==> src/rtl/mem_port_arbiter.sv <==
// mem_port_arbiter: shares one memory port between CPU instruction fetch and
// data load/store. One requester is granted at a time. The captured access is
// held on the memory port until mem_ready arrives or the access times out.
// Completion is reported with a one-cycle ack.
//
// Ports:
//   clk, reset                      rising-edge clock, async active-high reset
//   if_req/if_addr -> if_ack/if_rdata   fetch request and completion
//   d_req/d_we/d_addr/d_wdata/d_wstrb -> d_ack/d_rdata   load/store request and completion
//   mem_req/mem_we/mem_addr/mem_wdata/mem_wstrb, mem_rdata/mem_ready   memory side
//   busy         high whenever the arbiter is not idle
//   timeout_err  sticky abort flag, cleared only by reset
module mem_port_arbiter #(
    parameter int unsigned STREAK_MAX     = 4,
    parameter int unsigned TIMEOUT_CYCLES = 64
) (
    input  logic        clk,
    input  logic        reset,
    input  logic        if_req,
    input  logic [31:0] if_addr,
    output logic        if_ack,
    output logic [31:0] if_rdata,
    input  logic        d_req,
    input  logic        d_we,
    input  logic [31:0] d_addr,
    input  logic [31:0] d_wdata,
    input  logic [3:0]  d_wstrb,
    output logic        d_ack,
    output logic [31:0] d_rdata,
    output logic        mem_req,
    output logic        mem_we,
    output logic [31:0] mem_addr,
    output logic [31:0] mem_wdata,
    output logic [3:0]  mem_wstrb,
    input  logic [31:0] mem_rdata,
    input  logic        mem_ready,
    output logic        busy,
    output logic        timeout_err
);

    localparam int unsigned SW = 4;
    localparam int unsigned TW = (TIMEOUT_CYCLES < 2) ? 1 : $clog2(TIMEOUT_CYCLES + 1);
    localparam logic            TO_EN      = (TIMEOUT_CYCLES != 0);
    localparam logic [SW-1:0]   STREAK_LIM = SW'(STREAK_MAX);
    localparam logic [TW-1:0]   TO_LAST    = TW'(TIMEOUT_CYCLES - 1);

    typedef enum logic [1:0] {
        S_IDLE   = 2'd0,
        S_ACCESS = 2'd1,
        S_ACK    = 2'd2
    } state_e;

    state_e          state_q, state_d;
    logic            own_data_q, own_data_d;
    logic [SW-1:0]   streak_q, streak_d;
    logic [TW-1:0]   tmo_q, tmo_d;
    logic            mem_req_q, mem_req_d;
    logic            mem_we_q, mem_we_d;
    logic [31:0]     mem_addr_q, mem_addr_d;
    logic [31:0]     mem_wdata_q, mem_wdata_d;
    logic [3:0]      mem_wstrb_q, mem_wstrb_d;
    logic            if_ack_q, if_ack_d;
    logic            d_ack_q, d_ack_d;
    logic [31:0]     if_rdata_q, if_rdata_d;
    logic [31:0]     d_rdata_q, d_rdata_d;
    logic            busy_q, busy_d;
    logic            terr_q, terr_d;

    logic            req_any;
    logic            grant_data;
    logic            tmo_hit;
    logic            access_end;
    logic [31:0]     cap_data;

    // Data wins contention until it has starved a waiting fetch STREAK_MAX times.
    assign req_any    = if_req | d_req;
    assign grant_data = d_req & ~(if_req & (streak_q == STREAK_LIM));

    // mem_ready beats a timeout landing in the same cycle.
    assign tmo_hit    = TO_EN & ~mem_ready & (tmo_q == TO_LAST);
    assign access_end = (state_q == S_ACCESS) & (mem_ready | tmo_hit);
    assign cap_data   = mem_ready ? mem_rdata : 32'h0;

    // State register.
    always_ff @(posedge clk or posedge reset) begin
        if (reset) state_q <= S_IDLE;
        else       state_q <= state_d;
    end

    // Next-state logic.
    always_comb begin
        state_d = state_q;
        unique case (state_q)
            S_IDLE:   if (req_any) state_d = S_ACCESS;
            S_ACCESS: if (access_end) state_d = S_ACK;
            S_ACK:    state_d = S_IDLE;
            default:  state_d = S_IDLE;
        endcase
    end

    // Next values of the datapath and the registered outputs.
    always_comb begin
        own_data_d  = own_data_q;
        streak_d    = streak_q;
        tmo_d       = tmo_q;
        mem_req_d   = mem_req_q;
        mem_we_d    = mem_we_q;
        mem_addr_d  = mem_addr_q;
        mem_wdata_d = mem_wdata_q;
        mem_wstrb_d = mem_wstrb_q;
        if_ack_d    = 1'b0;
        d_ack_d     = 1'b0;
        if_rdata_d  = if_rdata_q;
        d_rdata_d   = d_rdata_q;
        terr_d      = terr_q;
        busy_d      = (state_d != S_IDLE);

        unique case (state_q)
            S_IDLE: begin
                if (req_any) begin
                    own_data_d = grant_data;
                    mem_req_d  = 1'b1;
                    tmo_d      = '0;
                    if (grant_data) begin
                        mem_we_d    = d_we;
                        mem_addr_d  = d_addr;
                        mem_wdata_d = d_wdata;
                        mem_wstrb_d = d_we ? d_wstrb : 4'b0000;
                        // Streak only counts data grants that made a fetch wait.
                        if (!if_req)                   streak_d = '0;
                        else if (streak_q != STREAK_LIM) streak_d = streak_q + SW'(1);
                    end else begin
                        mem_we_d    = 1'b0;
                        mem_addr_d  = if_addr;
                        mem_wdata_d = 32'h0;
                        mem_wstrb_d = 4'b0000;
                        streak_d    = '0;
                    end
                end
            end
            S_ACCESS: begin
                if (mem_ready || tmo_hit) begin
                    mem_req_d = 1'b0;
                    if (own_data_q) begin
                        d_ack_d = 1'b1;
                        if (!mem_we_q) d_rdata_d = cap_data;
                    end else begin
                        if_ack_d   = 1'b1;
                        if_rdata_d = cap_data;
                    end
                    if (!mem_ready) terr_d = 1'b1;
                end else if (TO_EN) begin
                    tmo_d = tmo_q + TW'(1);
                end
            end
            default: ;
        endcase
    end

    // Datapath and output registers.
    always_ff @(posedge clk or posedge reset) begin
        if (reset) begin
            own_data_q  <= 1'b0;
            streak_q    <= '0;
            tmo_q       <= '0;
            mem_req_q   <= 1'b0;
            mem_we_q    <= 1'b0;
            mem_addr_q  <= 32'h0;
            mem_wdata_q <= 32'h0;
            mem_wstrb_q <= 4'b0000;
            if_ack_q    <= 1'b0;
            d_ack_q     <= 1'b0;
            if_rdata_q  <= 32'h0;
            d_rdata_q   <= 32'h0;
            busy_q      <= 1'b0;
            terr_q      <= 1'b0;
        end else begin
            own_data_q  <= own_data_d;
            streak_q    <= streak_d;
            tmo_q       <= tmo_d;
            mem_req_q   <= mem_req_d;
            mem_we_q    <= mem_we_d;
            mem_addr_q  <= mem_addr_d;
            mem_wdata_q <= mem_wdata_d;
            mem_wstrb_q <= mem_wstrb_d;
            if_ack_q    <= if_ack_d;
            d_ack_q     <= d_ack_d;
            if_rdata_q  <= if_rdata_d;
            d_rdata_q   <= d_rdata_d;
            busy_q      <= busy_d;
            terr_q      <= terr_d;
        end
    end

    assign mem_req     = mem_req_q;
    assign mem_we      = mem_we_q;
    assign mem_addr    = mem_addr_q;
    assign mem_wdata   = mem_wdata_q;
    assign mem_wstrb   = mem_wstrb_q;
    assign if_ack      = if_ack_q;
    assign d_ack       = d_ack_q;
    assign if_rdata    = if_rdata_q;
    assign d_rdata     = d_rdata_q;
    assign busy        = busy_q;
    assign timeout_err = terr_q;

endmodule

==> config.mk <==
export PLATFORM = ihp-sg13g2
export DESIGN_NAME = mem_port_arbiter
export DESIGN_NICKNAME = d
export VERILOG_FILES = /design/src/rtl/mem_port_arbiter.sv
export SDC_FILE = /design/constraint.sdc
export NUM_CORES = 1
export LEC_CHECK = 0
export BUFFER_PORTS_ARGS = -buffer_cell sg13g2_buf_2
export CAP_MARGIN = 30
export CORE_ASPECT_RATIO = 0.9
export CORE_MARGIN = 18
export CORE_UTILIZATION = 45
export CTS_BUF_LIST = sg13g2_buf_8 sg13g2_buf_16
export CTS_CLUSTER_DIAMETER = 120
export CTS_CLUSTER_SIZE = 5
export DETAILED_ROUTE_END_ITERATION = 10
export PLACE_DENSITY = 0.8
export SLEW_MARGIN = 20
export SYNTH_ARGS = -nofsm -noshare
export SYNTH_HDL_FRONTEND = slang
export SYNTH_SLANG_ARGS = --single-unit
==> constraint.sdc <==
create_clock -name clk -period 4.55 [get_ports clk]
set_input_delay 0.91 -clock clk [delete_from_list [all_inputs] [get_ports clk]]
set_output_delay 0.91 -clock clk [all_outputs]
set_load 0.01 [all_outputs]
Word level (Yosys, flattened, before mapping)
Index checks and enable logic that the tools add are counted.

Output and inout port bits: 138. Input port bits: 138. Word-level logic and storage cells: 70. Flip-flop bits (word level): 152.

Muxes and demuxes: 24. Equal/unequal tests: 8. Bitwise gates (word level): 10. $add $sub $neg: 2. Reductions and logical operators: 11.

Operators with widths (count): 32-bit two-way mux (3); 4-bit two-way mux (5); 3-bit AND reduction (5); 7-bit two-way mux (2); 7-bit one-hot mux with 2 select lines (1); 1-bit two-way mux (9); 7-bit by 1-bit adder with 7-bit output, second input constant (1); 7-bit by 6-bit equality test with 1-bit output, second input constant (1); 4-bit by 1-bit adder with 4-bit output, second input constant (1); 1-bit bitwise AND (4); 4-bit by 3-bit equality test with 1-bit output, second input constant (1); 2-bit two-way mux (2); 2-bit inequality test, second input constant (2); 4-bit by 3-bit inequality test with 1-bit output, second input constant (1); 1-bit NOT (4); 2-bit one-hot mux with 2 select lines (1); 4-bit AND reduction (1); 2-bit nonzero test (2); 3-bit by 2-bit inequality test with 1-bit output, second input constant (1); 2-bit by 1-bit equality test with 1-bit output, second input constant (1); 2-bit logical NOT (1); 2-bit by 1-bit inequality test with 1-bit output, second input constant (1); 1-bit bitwise OR (2); 1-bit one-hot mux with 2 select lines (1); 2 further kinds (2).

Logic depth before layout (Yosys ltp)
Gate-level depths: netlist (run 1).

Depth in word-level cells: 7. Depth in mapped cells: 8. Depth with buffers taken out: 4.

Least setup slack after synthesis (run 1)
OpenSTA, ideal clock, no wires.

Path type: input to register. Start: in if_req. End: reg tmo_q[6]. Path buffers: 3. Cell stages on the path: 6. Setup time: 0.118 ns. Data arrival time: 1.506 ns. Setup slack: 2.926 ns. Path through: nor2_1 > or2_1 > buf_1 > buf_4 > buf_2 > and3_1.

Word-level cells in the longest chain between the ends: 3.

Ends and longest elaborated chain: from (decl) (line 19) `input logic if_req,`; 1-bit bitwise OR (line 76) `assign req_any = if_req | d_req;`; 2-bit inequality test (no line); 3-bit AND reduction (no line); to (signal assigned) (line 180) `tmo_q <= tmo_d;`; to (decl) (line 56) `logic [TW-1:0] tmo_q, tmo_d;`.

No other way between the ends. A chain may end at the register's enable or synchronous reset.

Final worst setup path (run 1)
Start: in d_req. End: reg mem_wdata_q[20], in the netlist mem_wdata[20].

Word-level cells in the longest chain between the ends: 2.

Ends and longest elaborated chain: from (decl) (line 23) `input logic d_req,`; 1-bit bitwise AND or 1-bit bitwise OR (tied branches) (line 77, 76); 32-bit two-way mux or 2-bit AND reduction (tied branches); to (signal assigned) (line 184) `mem_wdata_q <= mem_wdata_d;`; to (decl) (line 60) `logic [31:0] mem_wdata_q, mem_wdata_d;`.

Parallel ways exist; a longest one is shown, timed or not.

==> results by group, run 1 <==
STA
  • Peak Freq: 501 MHz
  • Worst setup margin: 2.55 ns
  • Hold Slack: 0.281 ns
  • Worst Max-Slew Pin Slew: 0.375 ns
  • Clk_skew: 0.0139 ns
  • RSZ-0062 raised after global routing: no
  • Final Max Tran Viols: 0
  • Final min period: 2.00 ns
  • Max-fanout violation count: 1
  • Final period utilization: 43.9%
  • Final hold violations: 0
  • Final setup viols: 0
  • Setup TNS: 0 ns
  • Slew HR: 85.1%

Yosys
  • Seq cells post-synth: 152
  • Synth area leader: dfrbpq_1
  • Post-synthesis cell type count: 29
  • Top_reg_cell synth: dfrbpq_1
  • Top-area cell type share of the netlist area: 59.3%
  • Syn_nets: 861
  • Largest cells by area after synthesis: dfrbpq_1 59%, o21ai_1 7.8%, nand2_1 6.6%, and2_1 5.1%, a21o_1 3.5%
  • Post-Syn Instances: 723
  • Synth cell count leaders: 152 x dfrbpq_1, 114 x nand2_1, 108 x o21ai_1
  • Top-count cell post-synth: dfrbpq_1
  • Synthesized area per cell: 17.4 µm²
  • Synthesized area: 0.0126 mm²
  • Sequential-to-total area share from yosys stat: 59.3%
  • Yosys warning count: 1

Drt
  • Via/cell ratio: 5.55
  • Vias: 6050
  • Antenna-violating nets left: 0
  • WL per Instance: 26.6 µm
  • Detailed Route Iter0 Violations: 273
  • Drc violations: 0
  • Post-Route WL: 28900 µm
  • DRT Pass-1 Iters: 4

Outcome
  • Status: finished, violations left
  • Failing checks: max-fanout violations

Die
  • Die width: 212 µm
  • Starting density of the core: 46.1%
  • Tap cells: 0
  • Die area: 0.0413 mm²
  • I/O pins: 276
  • # rows: 41
  • Die height: 195 µm
  • Core Region: 0.0272 mm²

Setup path
  • Critical path launch point type: input port
  • Crit path kind: in2reg
  • Reg2Reg Capture Point: d_rdata[6]
  • Critical Path End: mem_wdata[20]
  • Slack of the worst reg-to-reg path: 2.65 ns
  • CP arrival: 2.24 ns
  • Worst r2r path cells: 7
  • WP data required: 4.79 ns
  • Setup crit start: d_req
  • Critical Path Fanout Max: 8
  • R2R Path Start: tmo_q[0]
  • CP Capture Type: register

Layout
  • Fin area: 0.0166 mm²
  • Final Util: 61.0%
  • # nets final: 1222
  • ANT cells: 0
  • Fill cells: 1372
  • Share of cells above drive strength 1: 30.3%
  • Area growth from synthesis to layout: 32.1%
  • Fin cells: 1090

CTS
  • CTS tree: built
  • Cts hold-fix bufs: 0
  • Clock Root Buffer: buf_8
  • TritonCTS buffer count: 49
  • Worst-Skew Late Latency: 0.37 ns
  • Post-CTS sizing: 0
  • H-tree levels: 5
  • Reg clk slew, reported paths: 0.02 ns
  • CTS sink cnt: 152
  • Post CTS Setup Buffer Count: 0
  • Clk buf depth: 3

Power and ir drop
  • P_sw: 1.39 mW
  • Int Pwr: 4.27 mW
  • Sw Ratio: 24.5%
  • Power Dens Cells: 341 mW/mm²
  • Comb pwr share: 23.2%
  • Max VDD drop: 6.44 mV
  • Reg power frac: 50.3%
  • Clk network pwr share: 26.5%
  • Total Power: 5.66 mW
  • P_leak: 794 nW

GRT
  • First-pass GRT wire length: 43500 µm
  • Vias in the first global route: 6469
  • Largest net degree at the start of global routing: 17
  • Initial antenna violation count: 0
  • GRT overflow: 0
  • Total Routing Usage GR: 9.13%

Hold path
  • Worst Hold Class: reg2reg

Placement
  • Dpl ws: 2.15 ns
  • Placed instance count: 1033
  • Post-DP HPWL: 23200 µm
  • Routability cong.: 0.586
  • Cell Area, Placed: 0.0151 mm²
  • Buffers on Ports: 275

Run
  • Max_cap viols: 0
-- power groups by stage --
stage	Combinational [mW]	Clock, mW	Sequential (mW)
floorplan	0.605	0	2.93
global placement	1.29	0	2.85
detailed placement	1.32	0	2.85
CTS	1.33	1.51	2.85
global route	1.46	1.58	2.89
finish	1.31	1.50	2.84
-- cell type report --
| class | count | area, µm² | share of cell area (%) |
|---|---|---|---|
| Clock buffer | 49 | 1500 | 9.06 |
| Sequential cell | 152 | 7450 | 44.9 |
| Multi-Input combinational cell | 446 | 4080 | 24.6 |
| Clock inverter | 8 | 43.5 | 0.262 |
| Timing Repair Buffer | 363 | 3130 | 18.9 |
| Inverter | 72 | 392 | 2.36 |
-- worst min path at each step --
stage	start	end	slack (ns)	cells past startpoint
2_1_floorplan	tmo_q[1]	tmo_q[1]	0.26	2
3_3_place_gp	tmo_q[1]	tmo_q[1]	0.27	2
3_5_place_dp	timeout_err	timeout_err	0.28	1
6_report	timeout_err	timeout_err	0.28	1
4_1_cts	tmo_q[1]	tmo_q[1]	0.28	2
5_1_grt	mem_wdata[11]	mem_wdata[11]	0.30	2
-- critical path: stages --
cell	delay, ns
buf_2	0.09
nor2_1	0.07
nor2_1	0.24
buf_1	0.21
buf_1	0.18
buf_1	0.16
buf_1	0.20
nand2_1	0.10
o21ai_1	0.08
-- registers in the layout, indices dropped and copies added (netlist names), 2 cells and up --
register   cells
d_rdata       32
if_rdata      32
mem_addr      32
mem_wdata     32
mem_wstrb      4
state_q        2
streak_q       4
tmo_q          7
-- cell families (layout without fill, tap and decap cells) --
| kind of cell | count (synthesis) | in the layout | share of synthesized area (%) |
|---|---|---|---|
| AOI/OAI and AO/OA | 217 | 217 | 17.2 |
| buffers and inverters | 125 | 492 | 8.26 |
| DFF | 152 | 152 | 59.3 |
| and+or+nand+nor | 229 | 229 | 15.3 |
-- cells in the final DEF, fill, tap and decap left out, drive strengths merged --
cell    Yosys  routed
nand2     115     115
nor3        6       6
nor4        2       2
nand3b      2       2
inv        72      80
a22oi      34      34
and2       70      70
buf        53     412
nand4       1       1
a21o       35      35
nand3       7       7
or2         3       3
o21ai     108     108
nor2        9       9
nand2b      3       3
and3        6       6
nor2b       4       4
and4        1       1
a21oi      40      40
dfrbpq    152     152
-- per-layer routing --
layer	GRT usage (%)	routed length (µm)
Metal2	21.0	14400
Metal3	16.0	14100
Metal4	0	428
Metal5	0	0
(Power assumes the default switching activity.)
==> run 2: changes to the inputs <==
--- a/config.mk
+++ b/config.mk
@@ -5,6 +5,7 @@
 export SDC_FILE = /design/constraint.sdc
 export NUM_CORES = 1
 export LEC_CHECK = 0
+export ABC_AREA = 1
 export BUFFER_PORTS_ARGS = -buffer_cell sg13g2_buf_2
 export CAP_MARGIN = 30
 export CORE_ASPECT_RATIO = 0.9
@@ -14,7 +15,7 @@
 export CTS_CLUSTER_DIAMETER = 120
 export CTS_CLUSTER_SIZE = 5
 export DETAILED_ROUTE_END_ITERATION = 10
-export PLACE_DENSITY = 0.8
+export PLACE_DENSITY = 0.84
 export SLEW_MARGIN = 20
 export SYNTH_ARGS = -nofsm -noshare
 export SYNTH_HDL_FRONTEND = slang
==> constraint.sdc (replaced) <==
create_clock -name clk -period 1.7 [get_ports clk]
set_input_delay 0.34 -clock clk [delete_from_list [all_inputs] [get_ports clk]]
set_output_delay 0.34 -clock clk [all_outputs]
set_load 0.01 [all_outputs]
==> results by group, run 2 <==
STA
  • Setup TNS: 0 ns (unchanged)
  • Final period utilization: 88.9%
  • RSZ-0062 raised after global routing: no (unchanged)
  • Max-fanout violation count: 1 (unchanged)
  • Final setup viols: 0 (unchanged)
  • Slew HR: 90.0% (was 85.1%)
  • Final Max Tran Viols: 0 (unchanged)
  • Peak Freq: 662 MHz
  • Final min period: 1.51 ns
  • Worst Max-Slew Pin Slew: 0.250 ns (was 0.375 ns)
  • Final hold violations: 0 (unchanged)
  • Clk_skew: 0.00648 ns (was 0.0139 ns)

Layout
  • Final Util: 61.5% (was 61.0%)
  • Reg area: 0.00745 mm² (unchanged)
  • # nets final: 1257 (was 1222)
  • Multi-input gate area: 0.00359 mm² (was 0.00408 mm²)
  • ANT cells: 0 (unchanged)
  • Fill cells: 1361 (was 1372)
  • Commonest cells after routing, fill and taps aside: 281 x buf_2, 208 x nand2_1, 152 x dfrbpq_1 (was 275 x buf_2, 152 x dfrbpq_1, 114 x nand2_1)
  • Commonest non-fill, non-tap cell in the layout: buf_2 (unchanged)
  • Area growth from synthesis to layout: 35.5% (was 32.1%)
  • Fin cells: 1125 (was 1090)
  • Share of cells above drive strength 1: 29.9% (was 30.3%)

CTS
  • Reg clk slew, reported paths: 0.03 ns (was 0.02 ns)
  • Worst-Skew Late Latency: 0.36 ns (was 0.37 ns)
  • Clk buf depth: 3 (unchanged)
  • Post CTS Setup Buffer Count: 0 (unchanged)
  • Post-CTS sizing: 0 (unchanged)
  • Clock Root Buffer: buf_8 (unchanged)
  • CTS sink cnt: 152 (unchanged)
  • Cts hold-fix bufs: 0 (unchanged)
  • H-tree levels: 5 (unchanged)
  • TritonCTS buffer count: 49 (unchanged)
  • CTS tree: built (unchanged)

Yosys
  • Largest family of logic cells by synthesized area: simple AND/OR/NAND/NOR gates (was compound AO/OA/AOI/OAI gates)
  • Synthesized area: 0.0122 mm² (was 0.0126 mm²)
  • Post-synthesis compound-gate area fraction: 11.7% (was 17.2%)
  • Top_reg_cell synth: dfrbpq_1 (unchanged)
  • Synth area leader: dfrbpq_1 (unchanged)
  • Post-Syn Instances: 745 (was 723)
  • Synthesized area per cell: 16.3 µm² (was 17.4 µm²)
  • Syn_nets: 883 (was 861)
  • Post-synthesis cell type count: 22 (was 29)
  • Simple-gate area share of the yosys netlist: 17.8% (was 15.3%)
  • Synth cell count leaders: 208 x nand2_1, 152 x dfrbpq_1, 121 x inv_1 (was 152 x dfrbpq_1, 114 x nand2_1, 108 x o21ai_1)
  • Sequential-to-total area share from yosys stat: 61.2% (was 59.3%)
  • Largest cells by area after synthesis: dfrbpq_1 61%, nand2_1 12%, o21ai_1 5.6%, inv_1 5.4%, nand4_1 3.1% (was dfrbpq_1 59%, o21ai_1 7.8%, nand2_1 6.6%, and2_1 5.1%, a21o_1 3.5%)
  • XOR/XNOR Fraction of Synth Area: 0% (unchanged)
  • Seq cells post-synth: 152 (unchanged)
  • Top-count cell post-synth: nand2_1 (was dfrbpq_1)
  • Top-area cell type share of the netlist area: 61.2% (was 59.3%)
  • Yosys warning count: 1 (unchanged)
  • Post-synthesis mux area share: 0% (unchanged)

Drt
  • Metal4 wire length: 881 µm (was 428 µm)
  • Drc violations: 0 (unchanged)
  • Detailed Route Iter0 Violations: 387 (was 273)
  • Vias: 6160 (was 6050)
  • Metal2 WL: 16000 µm (was 14400 µm)
  • Routed Metal3 length: 12600 µm (was 14100 µm)
  • WL per Instance: 26.2 µm (was 26.6 µm)
  • Via/cell ratio: 5.48 (was 5.55)
  • DRT Pass-1 Iters: 4 (unchanged)
  • Antenna-violating nets left: 0 (unchanged)
  • Post-Route WL: 29500 µm (was 28900 µm)

Placement
  • Buffers on Ports: 275 (unchanged)
  • Routability cong.: 0.585 (was 0.586)
  • Post-DP HPWL: 23500 µm (was 23200 µm)
  • Placed instance count: 1068 (was 1033)

Setup path
  • CP arrival: 1.75 ns (was 2.24 ns)
  • Worst path top cell family by delay: simple AND/OR/NAND/NOR gates (was buffers and inverters)
  • Worst-path cell chain: nand2_2 -> nor3_2 -> nand4_1 -> a21oi_2 -> buf_1 -> buf_1 -> nand4_1 -> nand2_1 (was buf_2 -> nor2_1 -> nor2_1 -> buf_1 -> buf_1 -> buf_1 -> buf_1 -> nand2_1 -> o21ai_1)
  • WP data required: 1.94 ns (was 4.79 ns)
  • CP peak stage delay: 0.22 ns (was 0.24 ns)
  • Crit path kind: reg2reg (was in2reg)
  • CP max stage cell: nand4_1 (was nor2_1)
  • Crit path buffers/inverters: 2 (was 5)
  • Critical Path Fanout Max: 8 (unchanged)
  • Critical path launch point type: register (was input port)
  • CP Capture Type: register (unchanged)

Power and ir drop
  • Clk network pwr share: 27.5% (was 26.5%)
  • P_sw: 3.63 mW (was 1.39 mW)
  • P_leak: 769 nW (was 794 nW)
  • Max VDD drop: 16.9 mV (was 6.44 mV)
  • Sw Ratio: 24.9% (was 24.5%)
  • Int Pwr: 11.0 mW (was 4.27 mW)
  • Comb pwr share: 22.7% (was 23.2%)
  • Reg power frac: 49.8% (was 50.3%)
  • Power Dens Cells: 886 mW/mm² (was 341 mW/mm²)

GRT
  • Vias in the first global route: 6278 (was 6469)
  • GRT overflow: 0 (unchanged)
  • First-pass GRT wire length: 44300 µm (was 43500 µm)
  • Initial antenna violation count: 0 (unchanged)
  • Largest net degree at the start of global routing: 17 (unchanged)
  • Total Routing Usage GR: 9.58% (was 9.13%)

Die
  • Die width: 209 µm (was 212 µm)
  • I/O pins: 276 (unchanged)
  • Die area: 0.0402 mm² (was 0.0413 mm²)
  • Core Region: 0.0268 mm² (was 0.0272 mm²)
  • # rows: 41 (unchanged)
  • Tap cells: 0 (unchanged)
  • Die height: 192 µm (was 195 µm)
  • Starting density of the core: 45.4% (was 46.1%)

Hold path
  • Worst Hold Class: in2reg (was reg2reg)

Outcome
  • Failing checks: max-fanout violations (unchanged)
  • Status: finished, violations left (unchanged)

Run
  • Max_cap viols: 0 (unchanged)
-- run 2: worst min-delay path, delay by kind of cell --
kind | cells | cell delay [ns]
buffers and inverters | 1 | 0.06
AO/OA/AOI/OAI | 1 | 0.04
AND/OR/NAND/NOR | 1 | 0.03
-- run 2: final cells by class --
type / count / area share [%]
Clock buffer: 49 / 9.13
Clock inverter: 8 / 0.264
Inverter: 121 / 4.03
Multi-Input combinational cell: 422 / 21.8
Sequential cell: 152 / 45.2
Timing Repair Buffer: 373 / 19.6
-- run 2: layer usage --
| layer | vias up | GRT usage [%] | part of all wire, % |
|---|---|---|---|
| Metal1 | 3268 | - | - |
| Metal2 | 2768 | 24.4 | 54 |
| Metal3 | 122 | 15.0 | 43 |
| Metal4 | 2 | 0.147 | 3.0 |
| Metal5 | - | 0 | 0.037 |
-- run 2: through the flow --
stage	setup slack [ns]	hold slack [ns]	instance area, µm²	power, mW
finish	0.189	0.140	16500	14.6
global route	0.0412	0.115	16500	15.3
CTS	0.203	0.121	16500	14.7
detailed placement	0.263	0.279	14900	10.6
global placement	0.312	0.267	14900	10.5
floorplan	0.489	0.249	12200	8.91
-- run 2: logic make-up (layout without fill, tap and decap cells) --
logic type      count (synthesis)  in the layout
flops                         152            152
buf+inv                       171            551
compound gates                149            149
simple gates                  273            273
-- run 2: path summary, 6_finish.rpt --
kind / to / slack, ns / startpoint / cells past startpoint
setup / recovery: d_rdata[21] / 0.19 / tmo_q[0] / 8
hold / removal: mem_wdata[14] / 0.14 / d_wdata[14] / 3
setup reg to reg: d_rdata[21] / 0.19 / tmo_q[0] / 8
hold reg to reg: if_rdata[25] / 0.29 / if_rdata[25] / 2
max in group asynchronous: mem_wdata[17] / 0.94 / reset / 4
min in group asynchronous: mem_wdata[7] / 0.31 / reset / 3
-- run 2: power groups by stage --
stage / clock, mW / combinational [mW] / sequential [mW]
6_report: 4.02 / 3.31 / 7.27
5_1_grt: 4.22 / 3.68 / 7.38
4_1_cts: 4.05 / 3.36 / 7.28
3_5_place_dp: 0 / 3.34 / 7.30
3_3_place_gp: 0 / 3.25 / 7.27
2_1_floorplan: 0 / 1.45 / 7.46
==> run 3: changes to the inputs <==
--- a/config.mk
+++ b/config.mk
@@ -5,7 +5,6 @@
 export SDC_FILE = /design/constraint.sdc
 export NUM_CORES = 1
 export LEC_CHECK = 0
-export ABC_AREA = 1
 export BUFFER_PORTS_ARGS = -buffer_cell sg13g2_buf_2
 export CAP_MARGIN = 30
 export CORE_ASPECT_RATIO = 0.9
@@ -15,7 +14,7 @@
 export CTS_CLUSTER_DIAMETER = 120
 export CTS_CLUSTER_SIZE = 5
 export DETAILED_ROUTE_END_ITERATION = 10
-export PLACE_DENSITY = 0.84
+export PLACE_DENSITY = 0.83
 export SLEW_MARGIN = 20
 export SYNTH_ARGS = -nofsm -noshare
 export SYNTH_HDL_FRONTEND = slang
==> results by group, run 3 (synthesis gave the netlist of run 1 again) <==
GRT
  • Total Routing Usage GR: 9.82% (was 9.58%)
  • GRT overflow: 0 (unchanged)
  • First-pass GRT wire length: 46900 µm (was 44300 µm)
  • Initial antenna violation count: 0 (unchanged)
  • Largest net degree at the start of global routing: 17 (unchanged)
  • Vias in the first global route: 6590 (was 6278)

Drt
  • Metal4 wire length: 742 µm (was 881 µm)
  • Antenna-violating nets left: 0 (unchanged)
  • Metal2 WL: 15600 µm (was 16000 µm)
  • Via/cell ratio: 5.65 (was 5.48)
  • Top layer used by detailed routing: Metal5 (unchanged)
  • WL per Instance: 27.8 µm (was 26.2 µm)
  • Drc violations: 0 (unchanged)
  • Detailed Route Iter0 Violations: 329 (was 387)
  • DRT Pass-1 Iters: 4 (unchanged)
  • Post-Route WL: 30800 µm (was 29500 µm)
  • Vias: 6258 (was 6160)
  • Routed Metal3 length: 14400 µm (was 12600 µm)

Setup path
  • Critical path launch point type: register (unchanged)
  • WP data required: 1.94 ns (about the same)
  • Crit path kind: reg2reg (unchanged)
  • CP Capture Type: register (unchanged)
  • Critical Path Fanout Max: 8 (unchanged)
  • CP arrival: 1.64 ns (was 1.75 ns)
  • Slack of the worst reg-to-reg path: 0.30 ns (was 0.19 ns)

Die
  • # rows: 41 (unchanged)
  • Die area: 0.0413 mm² (was 0.0402 mm²)
  • Tap cells: 0 (unchanged)
  • Starting density of the core: 46.1% (was 45.4%)
  • Die height: 195 µm (was 192 µm)
  • Die width: 212 µm (was 209 µm)
  • I/O pins: 276 (unchanged)
  • Core Region: 0.0272 mm² (was 0.0268 mm²)

STA
  • Setup TNS: 0 ns (unchanged)
  • Worst Max-Slew Pin Slew: 0.390 ns (was 0.250 ns)
  • Final period utilization: 82.6% (was 88.9%)
  • Max-fanout violation count: 1 (unchanged)
  • RSZ-0062 raised after global routing: no (unchanged)
  • Final Max Tran Viols: 0 (unchanged)
  • Clk_skew: 0.00665 ns (was 0.00648 ns)
  • Slew HR: 84.5% (was 90.0%)
  • Final setup viols: 0 (unchanged)
  • Peak Freq: 713 MHz (was 662 MHz)
  • Final min period: 1.40 ns (was 1.51 ns)
  • Worst setup margin: 0.297 ns (was 0.189 ns)
  • Final hold violations: 0 (unchanged)

Placement
  • Routability cong.: 0.608 (was 0.585)
  • Buffers on Ports: 275 (unchanged)
  • Cell Area, Placed: 0.0153 mm² (was 0.0149 mm²)
  • Post-DP HPWL: 23700 µm (was 23500 µm)
  • Dpl ws: 0.279 ns (was 0.263 ns)

Power and ir drop
  • Max VDD drop: 18.7 mV (was 16.9 mV)
  • P_sw: 3.80 mW (was 3.63 mW)
  • Comb pwr share: 23.7% (was 22.7%)
  • P_leak: 784 nW (was 769 nW)
  • Sw Ratio: 24.9% (about the same)
  • Int Pwr: 11.5 mW (was 11.0 mW)
  • Reg power frac: 49.8% (about the same)
  • Clk network pwr share: 26.4% (was 27.5%)
  • Total Power: 15.3 mW (was 14.6 mW)
  • Power Dens Cells: 909 mW/mm² (was 886 mW/mm²)

CTS
  • Worst-Skew Late Latency: 0.37 ns (was 0.36 ns)
  • CTS tree: built (unchanged)
  • CTS sink cnt: 152 (unchanged)
  • Cts hold-fix bufs: 0 (unchanged)
  • Post CTS Setup Buffer Count: 0 (unchanged)
  • Clk buf depth: 3 (unchanged)
  • H-tree levels: 5 (unchanged)
  • Clock Root Buffer: buf_8 (unchanged)
  • TritonCTS buffer count: 49 (unchanged)
  • Post-CTS sizing: 0 (unchanged)
  • Reg clk slew, reported paths: 0.03 ns (about the same)

Hold path
  • Worst Hold Class: in2reg (unchanged)

Layout
  • Share of cells above drive strength 1: 30.9% (was 29.9%)
  • Commonest cells after routing, fill and taps aside: 281 x buf_2, 152 x dfrbpq_1, 114 x nand2_1 (was 281 x buf_2, 208 x nand2_1, 152 x dfrbpq_1)
  • Area growth from synthesis to layout: 33.9% (was 35.5%)
  • ANT cells: 0 (unchanged)
  • # nets final: 1239 (was 1257)
  • Final Util: 61.8% (was 61.5%)
  • Fin area: 0.0168 mm² (was 0.0165 mm²)
  • Commonest non-fill, non-tap cell in the layout: buf_2 (unchanged)

Outcome
  • Status: finished, violations left (unchanged)
  • Failing checks: max-fanout violations (unchanged)

Run
  • Max_cap viols: 0 (unchanged)
run 3: changes by cell type in the layout (fill, tap and decap cells not counted), moves of 4 or more:
| cell | previous run | this run |
|---|---|---|
| a21o_1 | 2 | 35 |
| o21ai_1 | 75 | 108 |
| nand2_1 | 208 | 114 |
| buf_8 | 34 | 38 |
| and3_1 | 0 | 6 |
| inv_1 | 128 | 79 |
| and2_1 | 2 | 70 |
| nand4_1 | 35 | 1 |
run 3: worst paths after layout:
| kind | from | to | depth (start not counted) |
|---|---|---|---|
| max in group asynchronous | reset | mem_wdata[3] | 5 |
| min in group asynchronous | reset | mem_wdata[11] | 3 |
| max reg2reg | streak_q[2] | mem_wdata[18] | 6 |
| min reg2reg | timeout_err | timeout_err | 1 |
| max | streak_q[2] | mem_wdata[18] | 6 |
| min | d_wdata[21] | mem_wdata[21] | 3 |
run 3: per-stage QoR:
step / hold slack (ns) / std cells
final: 0.141 / 1107
after global routing: 0.106 / 1107
after CTS: 0.114 / 1107
after detailed placement: 0.275 / 1050
after global placement: 0.272 / 1050
after floorplan: 0.263 / 723
run 3: metal layers:
| metal | global-route usage [%] | vias to the layer above |
|---|---|---|
| Metal5 | 0 | - |
| Metal4 | 0.0528 | 2 |
| Metal3 | 16.4 | 130 |
| Metal2 | 23.5 | 2865 |
| Metal1 | - | 3261 |
run 3: worst max-delay path, stage by stage, from the launching register on:
cell      delay (ns)
dfrbpq_1        0.23
nor2b_1         0.17
nand3_1         0.24
nand2_2         0.19
buf_1           0.16
buf_1           0.19
o21ai_1         0.10
run 3: layout make-up:
class | count | area, µm²
fill | 1355 | 10400
sequential | 152 | 7450
multi-input combinational | 446 | 4080
timing repair buffer | 380 | 3350
clock buffer | 49 | 1500
inverter | 72 | 397
clock inverter | 8 | 43.5
run 3: power by group through the flow:
| stage | sequential, mW | combinational (mW) | clock [mW] |
|---|---|---|---|
| floorplan | 7.80 | 1.62 | 0 |
| global placement | 7.60 | 3.53 | 0 |
| detailed placement | 7.63 | 3.62 | 0 |
| CTS | 7.62 | 3.66 | 4.08 |
| global route | 7.74 | 4.01 | 4.26 |
| finish | 7.62 | 3.63 | 4.04 |
